$ cat src/rtl/bus_cycle_pkg.sv
// rtl/bus_cycle_pkg.sv - shared types and constants for the local-bus cycle sequencer
package bus_cycle_pkg;

   typedef enum logic [1:0] {
      TGT_RAM,
      TGT_ROM,
      TGT_CPLD,
      TGT_ATA
   } target_t;

   typedef enum logic [2:0] {
      ST_IDLE,
      ST_PEND,
      ST_ACT,
      ST_GAP,
      ST_NULL
   } state_t;

   // Byte-enable patterns (active low): OR-ing a mask forces one half off.
   localparam logic [3:0] BE_NONE    = 4'b1111;
   localparam logic [3:0] BE_MASK_LO = 4'b0011;
   localparam logic [3:0] BE_MASK_HI = 4'b1100;

   function automatic logic is_16bit(input target_t t);
      return (t == TGT_ROM) || (t == TGT_ATA);
   endfunction

endpackage

$ cat src/rtl/bus_decode.sv
// rtl/bus_decode.sv - combinational region decode and half-word need from byte enables
module bus_decode
   import bus_cycle_pkg::*;
(
   input  logic       mio,
   input  logic       a31,
   input  logic       a13,
   input  logic [3:0] be,
   output logic [1:0] tgt,
   output logic       lo_need,
   output logic       hi_need
);

   always_comb begin
      tgt = TGT_RAM;
      if (mio) begin
         tgt = a31 ? TGT_ROM : TGT_RAM;
      end else begin
         tgt = a13 ? TGT_CPLD : TGT_ATA;
      end
   end

   assign lo_need = ((be | BE_MASK_HI) != BE_NONE);
   assign hi_need = ((be | BE_MASK_LO) != BE_NONE);

endmodule

$ cat src/rtl/bus_cycle_ctrl.sv
// rtl/bus_cycle_ctrl.sv - 386 local-bus cycle sequencer with per-region wait states
module bus_cycle_ctrl
   import bus_cycle_pkg::*;
#(
   parameter int WS_RAM  = 0,
   parameter int WS_ROM  = 3,
   parameter int WS_CPLD = 1,
   parameter int WS_ATA  = 5,
   parameter int ATA_REC = 4,
   parameter int CNT_W   = 4
) (
   input  logic       clk,
   input  logic       RESETb,
   input  logic       ADSb,
   input  logic       MIO,
   input  logic       WR,
   input  logic       A31,
   input  logic       A13,
   input  logic       A10,
   input  logic [3:0] BEb,
   output logic       READYb,
   output logic       RAMCEb,
   output logic       ROMCSb,
   output logic       CPLDCSb,
   output logic       ATACS0b,
   output logic       ATACS1b,
   output logic       OEb,
   output logic       WEb,
   output logic       A1,
   output logic       BUSY
);

   state_t           state;
   logic [CNT_W-1:0] cnt;
   logic [CNT_W-1:0] rec;
   target_t          tgt_q;
   logic             wr_q, a10_q, lo_q, hi_q, upper_q;

   logic [1:0]       dec_tgt_raw;
   target_t          dec_tgt;
   logic             dec_lo, dec_hi;

   target_t          sel_tgt;
   logic             sel_wr, sel_a10, sel_lo, sel_hi, sel_is16, sel_two;
   logic [CNT_W-1:0] ws_sel, ws_q;
   logic             two_q, last_q;
   logic             null_go, start_go, fin;

   bus_decode u_decode (
      .mio     (MIO),
      .a31     (A31),
      .a13     (A13),
      .be      (BEb),
      .tgt     (dec_tgt_raw),
      .lo_need (dec_lo),
      .hi_need (dec_hi)
   );

   assign dec_tgt = target_t'(dec_tgt_raw);

   function automatic logic [CNT_W-1:0] ws_of(input target_t t);
      case (t)
         TGT_RAM:  return CNT_W'(WS_RAM);
         TGT_ROM:  return CNT_W'(WS_ROM);
         TGT_CPLD: return CNT_W'(WS_CPLD);
         default:  return CNT_W'(WS_ATA);
      endcase
   endfunction

   // In IDLE an access starts from the live bus; from PEND it starts from the latched copy.
   assign sel_tgt  = (state == ST_IDLE) ? dec_tgt : tgt_q;
   assign sel_wr   = (state == ST_IDLE) ? WR      : wr_q;
   assign sel_a10  = (state == ST_IDLE) ? A10     : a10_q;
   assign sel_lo   = (state == ST_IDLE) ? dec_lo  : lo_q;
   assign sel_hi   = (state == ST_IDLE) ? dec_hi  : hi_q;
   assign sel_is16 = is_16bit(sel_tgt);
   assign sel_two  = sel_is16 && sel_lo && sel_hi;
   assign ws_sel   = ws_of(sel_tgt);

   assign ws_q     = ws_of(tgt_q);
   assign two_q    = is_16bit(tgt_q) && lo_q && hi_q;
   assign last_q   = !(two_q && !upper_q);

   assign null_go  = (state == ST_IDLE) && !ADSb && (BEb == BE_NONE);
   assign start_go = ((state == ST_IDLE) && !ADSb && (BEb != BE_NONE) &&
                      !((dec_tgt == TGT_ATA) && (rec != '0))) ||
                     ((state == ST_PEND) && (rec == '0));

   // fin: the next cycle is the final ACT cycle, so READYb is registered low for it.
   assign fin = (start_go && (ws_sel == '0) && !sel_two) ||
                ((state == ST_ACT) && (cnt == CNT_W'(1)) && last_q) ||
                ((state == ST_GAP) && (ws_q == '0));

   always_ff @(posedge clk or negedge RESETb) begin
      if (!RESETb) begin
         state   <= ST_IDLE;
         cnt     <= '0;
         rec     <= '0;
         tgt_q   <= TGT_RAM;
         wr_q    <= 1'b0;
         a10_q   <= 1'b0;
         lo_q    <= 1'b0;
         hi_q    <= 1'b0;
         upper_q <= 1'b0;
         READYb  <= 1'b1;
         RAMCEb  <= 1'b1;
         ROMCSb  <= 1'b1;
         CPLDCSb <= 1'b1;
         ATACS0b <= 1'b1;
         ATACS1b <= 1'b1;
         OEb     <= 1'b1;
         WEb     <= 1'b1;
         A1      <= 1'b0;
         BUSY    <= 1'b0;
      end else begin
         READYb <= !(fin || null_go);

         if (fin && (sel_tgt == TGT_ATA)) begin
            rec <= CNT_W'(ATA_REC);
         end else if (rec != '0) begin
            rec <= rec - CNT_W'(1);
         end

         case (state)
            ST_IDLE: begin
               if (!ADSb) begin
                  tgt_q <= dec_tgt;
                  wr_q  <= WR;
                  a10_q <= A10;
                  lo_q  <= dec_lo;
                  hi_q  <= dec_hi;
                  BUSY  <= 1'b1;
                  if (BEb == BE_NONE) begin
                     state <= ST_NULL;
                  end else if ((dec_tgt == TGT_ATA) && (rec != '0)) begin
                     state <= ST_PEND;
                  end
               end
            end
            ST_PEND: begin
            end
            ST_ACT: begin
               if (cnt != '0) begin
                  cnt <= cnt - CNT_W'(1);
               end else if (!last_q) begin
                  state   <= ST_GAP;
                  OEb     <= 1'b1;
                  WEb     <= 1'b1;
                  A1      <= 1'b1;
                  upper_q <= 1'b1;
               end else begin
                  state   <= ST_IDLE;
                  RAMCEb  <= 1'b1;
                  ROMCSb  <= 1'b1;
                  CPLDCSb <= 1'b1;
                  ATACS0b <= 1'b1;
                  ATACS1b <= 1'b1;
                  OEb     <= 1'b1;
                  WEb     <= 1'b1;
                  A1      <= 1'b0;
                  BUSY    <= 1'b0;
               end
            end
            ST_GAP: begin
               state <= ST_ACT;
               cnt   <= ws_q;
               OEb   <= wr_q;
               WEb   <= !wr_q;
            end
            ST_NULL: begin
               state <= ST_IDLE;
               BUSY  <= 1'b0;
            end
            default: begin
               state <= ST_IDLE;
            end
         endcase

         if (start_go) begin
            state   <= ST_ACT;
            cnt     <= ws_sel;
            RAMCEb  <= !(sel_tgt == TGT_RAM);
            ROMCSb  <= !(sel_tgt == TGT_ROM);
            CPLDCSb <= !(sel_tgt == TGT_CPLD);
            ATACS0b <= !((sel_tgt == TGT_ATA) && !sel_a10);
            ATACS1b <= !((sel_tgt == TGT_ATA) && sel_a10);
            OEb     <= sel_wr;
            WEb     <= !sel_wr;
            A1      <= sel_is16 && !sel_lo;
            upper_q <= sel_is16 && !sel_lo;
         end
      end
   end

endmodule

$ cat config.mk
export PLATFORM = ihp-sg13g2
export DESIGN_NAME = bus_cycle_ctrl
export DESIGN_NICKNAME = d
export VERILOG_FILES = /design/src/rtl/bus_cycle_pkg.sv /design/src/rtl/bus_decode.sv /design/src/rtl/bus_cycle_ctrl.sv
export SDC_FILE = /design/constraint.sdc
export NUM_CORES = 1
export LEC_CHECK = 0
export BUFFER_PORTS_ARGS = -buffer_cell sg13g2_buf_2
export CAP_MARGIN = 20
export CORE_ASPECT_RATIO = 1.4
export CORE_UTILIZATION = 45
export CTS_BUF_LIST = sg13g2_buf_8
export DETAILED_ROUTE_END_ITERATION = 16
export GPL_TIMING_DRIVEN = 0
export PLACE_DENSITY = 0.68
export SLEW_MARGIN = 20
export SYNTH_ARGS = -nofsm -noshare
export SYNTH_HDL_FRONTEND = slang
export SYNTH_SLANG_ARGS = --single-unit
$ cat constraint.sdc
create_clock -name clk -period 1.9 [get_ports clk]
set_clock_uncertainty 0.15 [all_clocks]
set_input_delay 0.38 -clock clk [delete_from_list [all_inputs] [get_ports clk]]
set_output_delay 0.38 -clock clk [all_outputs]
set_load 0.005 [all_outputs]
==> metrics.md, run 1 <==
| Metric | Value |
|---|---|
| CP top delay family | simple AND/OR/NAND/NOR gates |
| WP data arrival | 1.60 ns |
| Root buffer cell | buf_8 |
| Mean Syn Cell Area | 15.7 um2 |
| Top-area cell type share of the netlist area | 0.479 |
| Startpoint Class | flip-flop |
| Post-CTS Hold Buffers | 0 |
| Cell count after synthesis | 183 |
| RSZ-0062 raised after global routing | no |
| CTS tree | done |
| Status | completed |
| Largest net degree at the start of global routing | 9 |
| Row count | 24 |
| Chip width | 102 um |
| Worst setup EP type | flip-flop |
| Required time worst endpoint | 1.78 ns |
| P_leak | 187 nW |
| Clk slew on worst S/H paths | 0.03 ns |
| Synth area leader | dfrbpq_1 |
| Global-route wire length before repair | 9.21 mm |
| Maximum vdd drop | 4450 uV |
| Distinct cells, synth | 28 |
| Hold violation count in the final report | 0 |
| Cell Area, Synth | 2860 um2 |
| Clk buf depth | 2 |
| Seq/Total Area, Yosys | 0.479 |
| Nets | 236 |
| Total CTS buffers | 5 |
| Setup TNS Final | 0 ns |
| Dpl hpwl | 4.47 mm |
| Ant. Diodes | 0 |
| Iteration-0 DRC Markers | 113 |
| PortBufs | 21 |
| H-tree lvl count | 2 |
| Measured slew at the worst slew-check pin | 0.332 ns |
| Hold Crit Class | flip-flop to flip-flop |
| Max Fanout on Critical Path | 7 |
| N_taps | 0 |
| Total track usage | 0.0639 |
| Final worst slack | 0.174 ns |
| Final wirelength | 5.61 mm |
| Clock sink count | 28 |
| Total die area | 13300 um2 |
| Total iterations of the first detailed-routing run | 4 |
| Via count | 1502 |
| Share of cells above drive strength 1 | 0.158 |
| Area delta synth->final | 14.8% |
| Total power | 0.00249 W |
| Final-report max-slew violation count | 0 |
| Starting Density | 0.473 |
| Crit-path max cell delay | 0.32 ns |
| DRC viols | 0 |
| Filler cell count | 351 |
| Crit path buffers/inverters | 3 |
| Slowest cell on crit path | nor4_2 |
| Clock period minus worst slack | 1.73 ns |
| Post-synth net total | 195 |
| Sequential Area | 1370 um2 |
| Avg Vias per Cell | 6.77 |
| Vias in the first global route | 1480 |
| Pins over their fanout limit | 0 |
| Finished Core Util | 0.543 |
| Power Density | 756 nW/um2 |
| Yosys warning total | 1 |
| Crit share post-route | 0.908 |
| Peak Freq | 579 MHz |
| Setup-failing EPs final | 0 |
| Worst hold margin | 0.139 ns |
| Top-level port count | 22 |
| Worst-path cell chain | nor4_2 > nand4_1 > buf_2 > buf_4 > a21o_1 > buf_1 > a21oi_1 > mux2_1 |
| Wire length per cell | 25.3 um |
| Clock latency on the worst-skew pair | 0.14 ns |
| Placement Setup Slack | 0.00800 ns |
| Grt total ovfl | 0 |
| Max Cap Viol | 0 |
| ANT nets after route | 0 |
| Chip Height | 129 um |
| Gpl congestion | 0.499 |
| Area contributors post-synth | dfrbpq_1, o21ai_1, a21oi_1 |
| Yosys reg bits | 28 |
| Slew margin rel. | 0.868 |
| Core box area | 6050 um2 |
| Area of the multi-input gates | 1370 um2 |
| CP Class | flip-flop to flip-flop |
| Initial antenna violation count | 0 |
worst register-to-register path, stage by stage, from the launching register on:
cell and delay (ns):
dfrbpq_1 0.23, nor4_2 0.33, nand4_1 0.15, buf_2 0.12, buf_4 0.08, a21o_1 0.11, buf_1 0.14, a21oi_1 0.12
mux2_1 0.18
kinds of logic (layout without fill, tap and decap cells):
group / Yosys count / count (layout) / synth area share
xor+xnor: 1 / 1 / 0.00507
mux: 7 / 7 / 0.0443
compound gates: 46 / 46 / 0.169
simple gates: 79 / 79 / 0.256
buf+inv: 22 / 61 / 0.0469
flops: 28 / 28 / 0.479
synth_stat cells:
| cell | number |
|---|---|
| dfrbpq_1 | 28 |
| inv_1 | 18 |
| o21ai_1 | 17 |
| nor2_1 | 16 |
| nand2_1 | 15 |
| a21oi_1 | 14 |
| nor3_1 | 11 |
| a221oi_1 | 7 |
| mux2_1 | 7 |
| a21o_1 | 6 |
| nand2b_1 | 5 |
| nand3_1 | 5 |
| nor2b_1 | 5 |
| or3_1 | 5 |
| and2_1 | 3 |
| buf_1 | 3 |
| nand4_1 | 3 |
| nand3b_1 | 2 |
| nor4_1 | 2 |
| nor4_2 | 2 |
| or2_1 | 2 |
| a21oi_2 | 1 |
| a22oi_1 | 1 |
| and4_1 | 1 |
| buf_4 | 1 |
| nand2_2 | 1 |
| or4_1 | 1 |
| xnor2_1 | 1 |
cell type report:
cell class                      count  area share
Buffer                              4      0.0110
Clock buffer                        5      0.0359
Sequential cell                    28       0.417
Inverter                           18      0.0298
Timing Repair Buffer               34      0.0899
Multi-Input combinational cell    133       0.416
metrics by stage:
stage                     instances  cell area (um2)
after floorplan                 183             2860
after global placement          204             3060
after detailed placement        211             3110
after CTS                       216             3220
after global routing            222             3290
final                           222             3290
cell usage in the layout, fill, tap and decap left out, drive strengths merged, types with 2 or more instances in the layout:
cell type	synthesis	final
a21o	6	6
a21oi	15	15
a221oi	7	7
and2	3	3
buf	4	43
dfrbpq	28	28
inv	18	18
mux2	7	7
nand2	16	16
nand2b	5	5
nand3	5	5
nand3b	2	2
nand4	3	3
nor2	16	16
nor2b	5	5
nor3	11	11
nor4	4	4
o21ai	17	17
or2	2	2
or3	5	5
path summary, 6_finish.rpt:
| kind | from | to | slack (ns) | cells past startpoint |
|---|---|---|---|---|
| max in group asynchronous | RESETb | BUSY | 0.80 | 3 |
| worst min-delay path | cnt[3] | cnt[3] | 0.14 | 2 |
| worst max register to register | rec[0] | cnt[1] | 0.17 | 8 |
| worst max-delay path | rec[0] | cnt[1] | 0.17 | 8 |
| worst min register to register | cnt[3] | cnt[3] | 0.14 | 2 |
| min in group asynchronous | RESETb | rec[0] | 0.49 | 2 |
report_power, final:
part           internal, W  switching [W]
Sequential         0.00112       0.000112
Clock             0.000194       0.000135
Combinational     0.000410       0.000509
Total              0.00173       0.000756
what timing repair did:
item	4_1_cts	5_1_grt
resized for setup	0	1
endpoints found under the setup margin	0	12
setup buffers	0	6
routing by layer:
layer   wire, um  track usage  vias up  part of all wire
Metal2      3090        0.190      708              0.55
Metal1         -            -      747                 -
Metal4       253            0        0             0.045
Metal3      2260       0.0836       47              0.40
Metal5         0            0        -                 0
sequential cells by signal, summed over array words and instances (netlist names):
name	count
upper_q	1
ATACS0b	1
WEb	1
ATACS1b	1
CPLDCSb	1
tgt_q	2
RAMCEb	1
lo_q	1
cnt	4
hi_q	1
READYb	1
state	3
A1	1
rec	4
wr_q	1
BUSY	1
a10_q	1
ROMCSb	1
OEb	1
(Power assumes the default switching activity.)
==> run 2, diff against run 1 <==
- CORE_ASPECT_RATIO: 1.4 -> unset
- CORE_UTILIZATION: 45 -> 55
- PLACE_DENSITY: 0.68 -> 0.82
==> run 2 against run 1 <==
Net effect: die area fell by 13%; sequential power is essentially flat; first-iteration DRC count rose by 96%; routed wire length down 4.6%; cell area down 0.55%.
==> metrics.md, run 2 (synthesis results as in run 1) <==
| Metric | Value |
|---|---|
| Status | completed |
| Area delta synth->final | 14.2% |
| Required time worst endpoint | 1.78 ns |
| Most frequent cells in the layout | dfrbpq_1, buf_2, inv_1 |
| Iteration-0 DRC Markers | 222 |
| Clock power share | 0.133 |
| Startpoint Class | flip-flop |
| Hold_sp | ATACS0b |
| Hold Crit Class | flip-flop to flip-flop |
| Total track usage | 0.0711 |
| Sequential Power Share | 0.501 |
| Clock sink count | 28 |
| Setup-failing EPs final | 0 |
| Worst hold endpoint | ATACS0b |
| Final-report max-slew violation count | 0 |
| Crit path buffers/inverters | 1 |
| Registers with the most flip-flops | cnt x4, rec x4, state x3 |
| Largest net degree at the start of global routing | 9 |
| Hold violation count in the final report | 0 |
| Nets | 236 |
| Logic pwr share | 0.366 |
| RR Endpoint | cnt[1] |
| Wire length per cell | 24.1 um |
| Critical path origin | rec[0] |
| Finished Cell Area | 3270 um2 |
| Pins over their fanout limit | 0 |
| Total iterations of the first detailed-routing run | 4 |
| Gpl congestion | 0.515 |
| Measured slew at the worst slew-check pin | 0.353 ns |
| Max Cap Viol | 0 |
| R2R setup slack | 0.14 ns |
| WP data arrival | 1.64 ns |
| Total CTS buffers | 5 |
| Root buffer cell | buf_8 |
| Post-DP Area | 3110 um2 |
| Worst setup EP type | flip-flop |
| Peak Freq | 568 MHz |
| R2r startpoint | rec[0] |
| PortBufs | 21 |
| RSZ-0062 raised after global routing | no |
| Internal power | 0.00173 W |
| Initial antenna violation count | 0 |
| N_taps | 0 |
| Final wirelength | 5.35 mm |
| CP top delay family | simple AND/OR/NAND/NOR gates |
| Clk slew on worst S/H paths | 0.03 ns |
| ANT nets after route | 0 |
| Most used cell, CP | mux2_1 |
| Power Density | 755 nW/um2 |
| Clock latency on the worst-skew pair | 0.15 ns |
| Via count | 1483 |
| WL Metal2 | 2.65 mm |
| H-tree lvl count | 2 |
| Vias in the first global route | 1537 |
| DRC viols | 0 |
| CTS tree | done |
| Post-CTS Hold Buffers | 0 |
| Avg Vias per Cell | 6.68 |
| Total die area | 11500 um2 |
| P_leak | 116 nW |
| Share of cells above drive strength 1 | 0.149 |
| Placement Setup Slack | 0.0461 ns |
| Top-level port count | 22 |
| Post-cts resize count | 0 |
| R2R depth | 6 |
| Final worst slack | 0.140 ns |
| Worst Hold Path Cells | 2 |
| Metal4 Wirelength | 305 um |
| CP Class | flip-flop to flip-flop |
| Max Fanout on Critical Path | 8 |
| Slowest cell on crit path | nand4_1 |
| Chip Height | 107 um |
| Ant. Diodes | 0 |
| Clock period minus worst slack | 1.76 ns |
| Grt total ovfl | 0 |
| Clk buf depth | 2 |
| Chip width | 107 um |
| Maximum vdd drop | 6670 uV |
| Core box area | 4870 um2 |
| Dpl hpwl | 4.12 mm |
| Setup TNS Final | 0 ns |
| Starting Density | 0.589 |
| Crit share post-route | 0.926 |
| Slew margin rel. | 0.859 |
| Commonest non-fill, non-tap cell in the layout | dfrbpq_1 |
| Switching part of the total | 0.300 |
| Row count | 18 |
| Global-route wire length before repair | 9.04 mm |
| Net switching power | 0.000740 W |
| Worst-path cell chain | nor4_2 > nand4_1 > a21oi_2 > buf_1 > mux2_1 > mux2_1 |
| Metal3 WL post-DR | 2.39 mm |
| Crit-path max cell delay | 0.32 ns |
run 2: changes by cell type in the layout (fill, tap and decap cells not counted):
cell	change
buf_4	-1
buf_1	+1
nor4_2	-1
nor4_1	+1
run 2: worst reg2reg max path: stages (launching register included):
cell,delay (ns)
dfrbpq_1,0.22
nor4_2,0.30
nand4_1,0.32
a21oi_2,0.14
buf_1,0.21
mux2_1,0.21
mux2_1,0.11
run 2: how the worst max path moves through the flow:
stage | endpoint | depth (start not counted) | slack [ns]
2_1_floorplan | cnt[0] | 5 | 0.34
3_3_place_gp | cnt[2] | 6 | 0.08
3_5_place_dp | cnt[0] | 6 | 0.05
4_1_cts | cnt[0] | 7 | 0.04
5_1_grt | rec[2] | 7 | 0.04
6_report | cnt[1] | 6 | 0.14
run 2: layout make-up:
type / instances / area, um2
fillers: 244 / 1590
flip-flops and latches: 28 / 1370
multi-input cells: 133 / 1360
repair buffers: 34 / 288
clock buffers: 5 / 118
inverters: 18 / 98.0
plain buffers: 4 / 36.3
run 2: what timing repair did:
item,in CTS,in global routing
setup buffers,0,5
hold endpoints to repair,0,0
setup endpoints to repair,0,9
run 2: metrics by stage:
stage	utilization	power, W	hold slack (ns)	instances
final	0.672	0.00247	0.135	222
after global routing	0.672	0.00263	0.151	222
after detailed placement	0.640	0.00211	0.130	212
after CTS	0.664	0.00245	0.138	217
after floorplan	-	0.00185	0.110	183
after global placement	0.628	0.00208	0.128	204
run 2: power groups by stage:
stage          combinational, W  clock, W  sequential, W
2_1_floorplan          0.000644         0        0.00121
3_3_place_gp           0.000846         0        0.00123
3_5_place_dp           0.000869         0        0.00124
4_1_cts                0.000882  0.000334        0.00124
5_1_grt                 0.00101  0.000355        0.00126
6_report               0.000904  0.000329        0.00124
run 2: metal layers:
layer | vias to the layer above | part of all wire | track usage
Metal1 | 751 | - | -
Metal5 | - | 0.0022 | 0
Metal4 | 2 | 0.057 | 0.00596
Metal3 | 59 | 0.45 | 0.112
Metal2 | 671 | 0.49 | 0.175
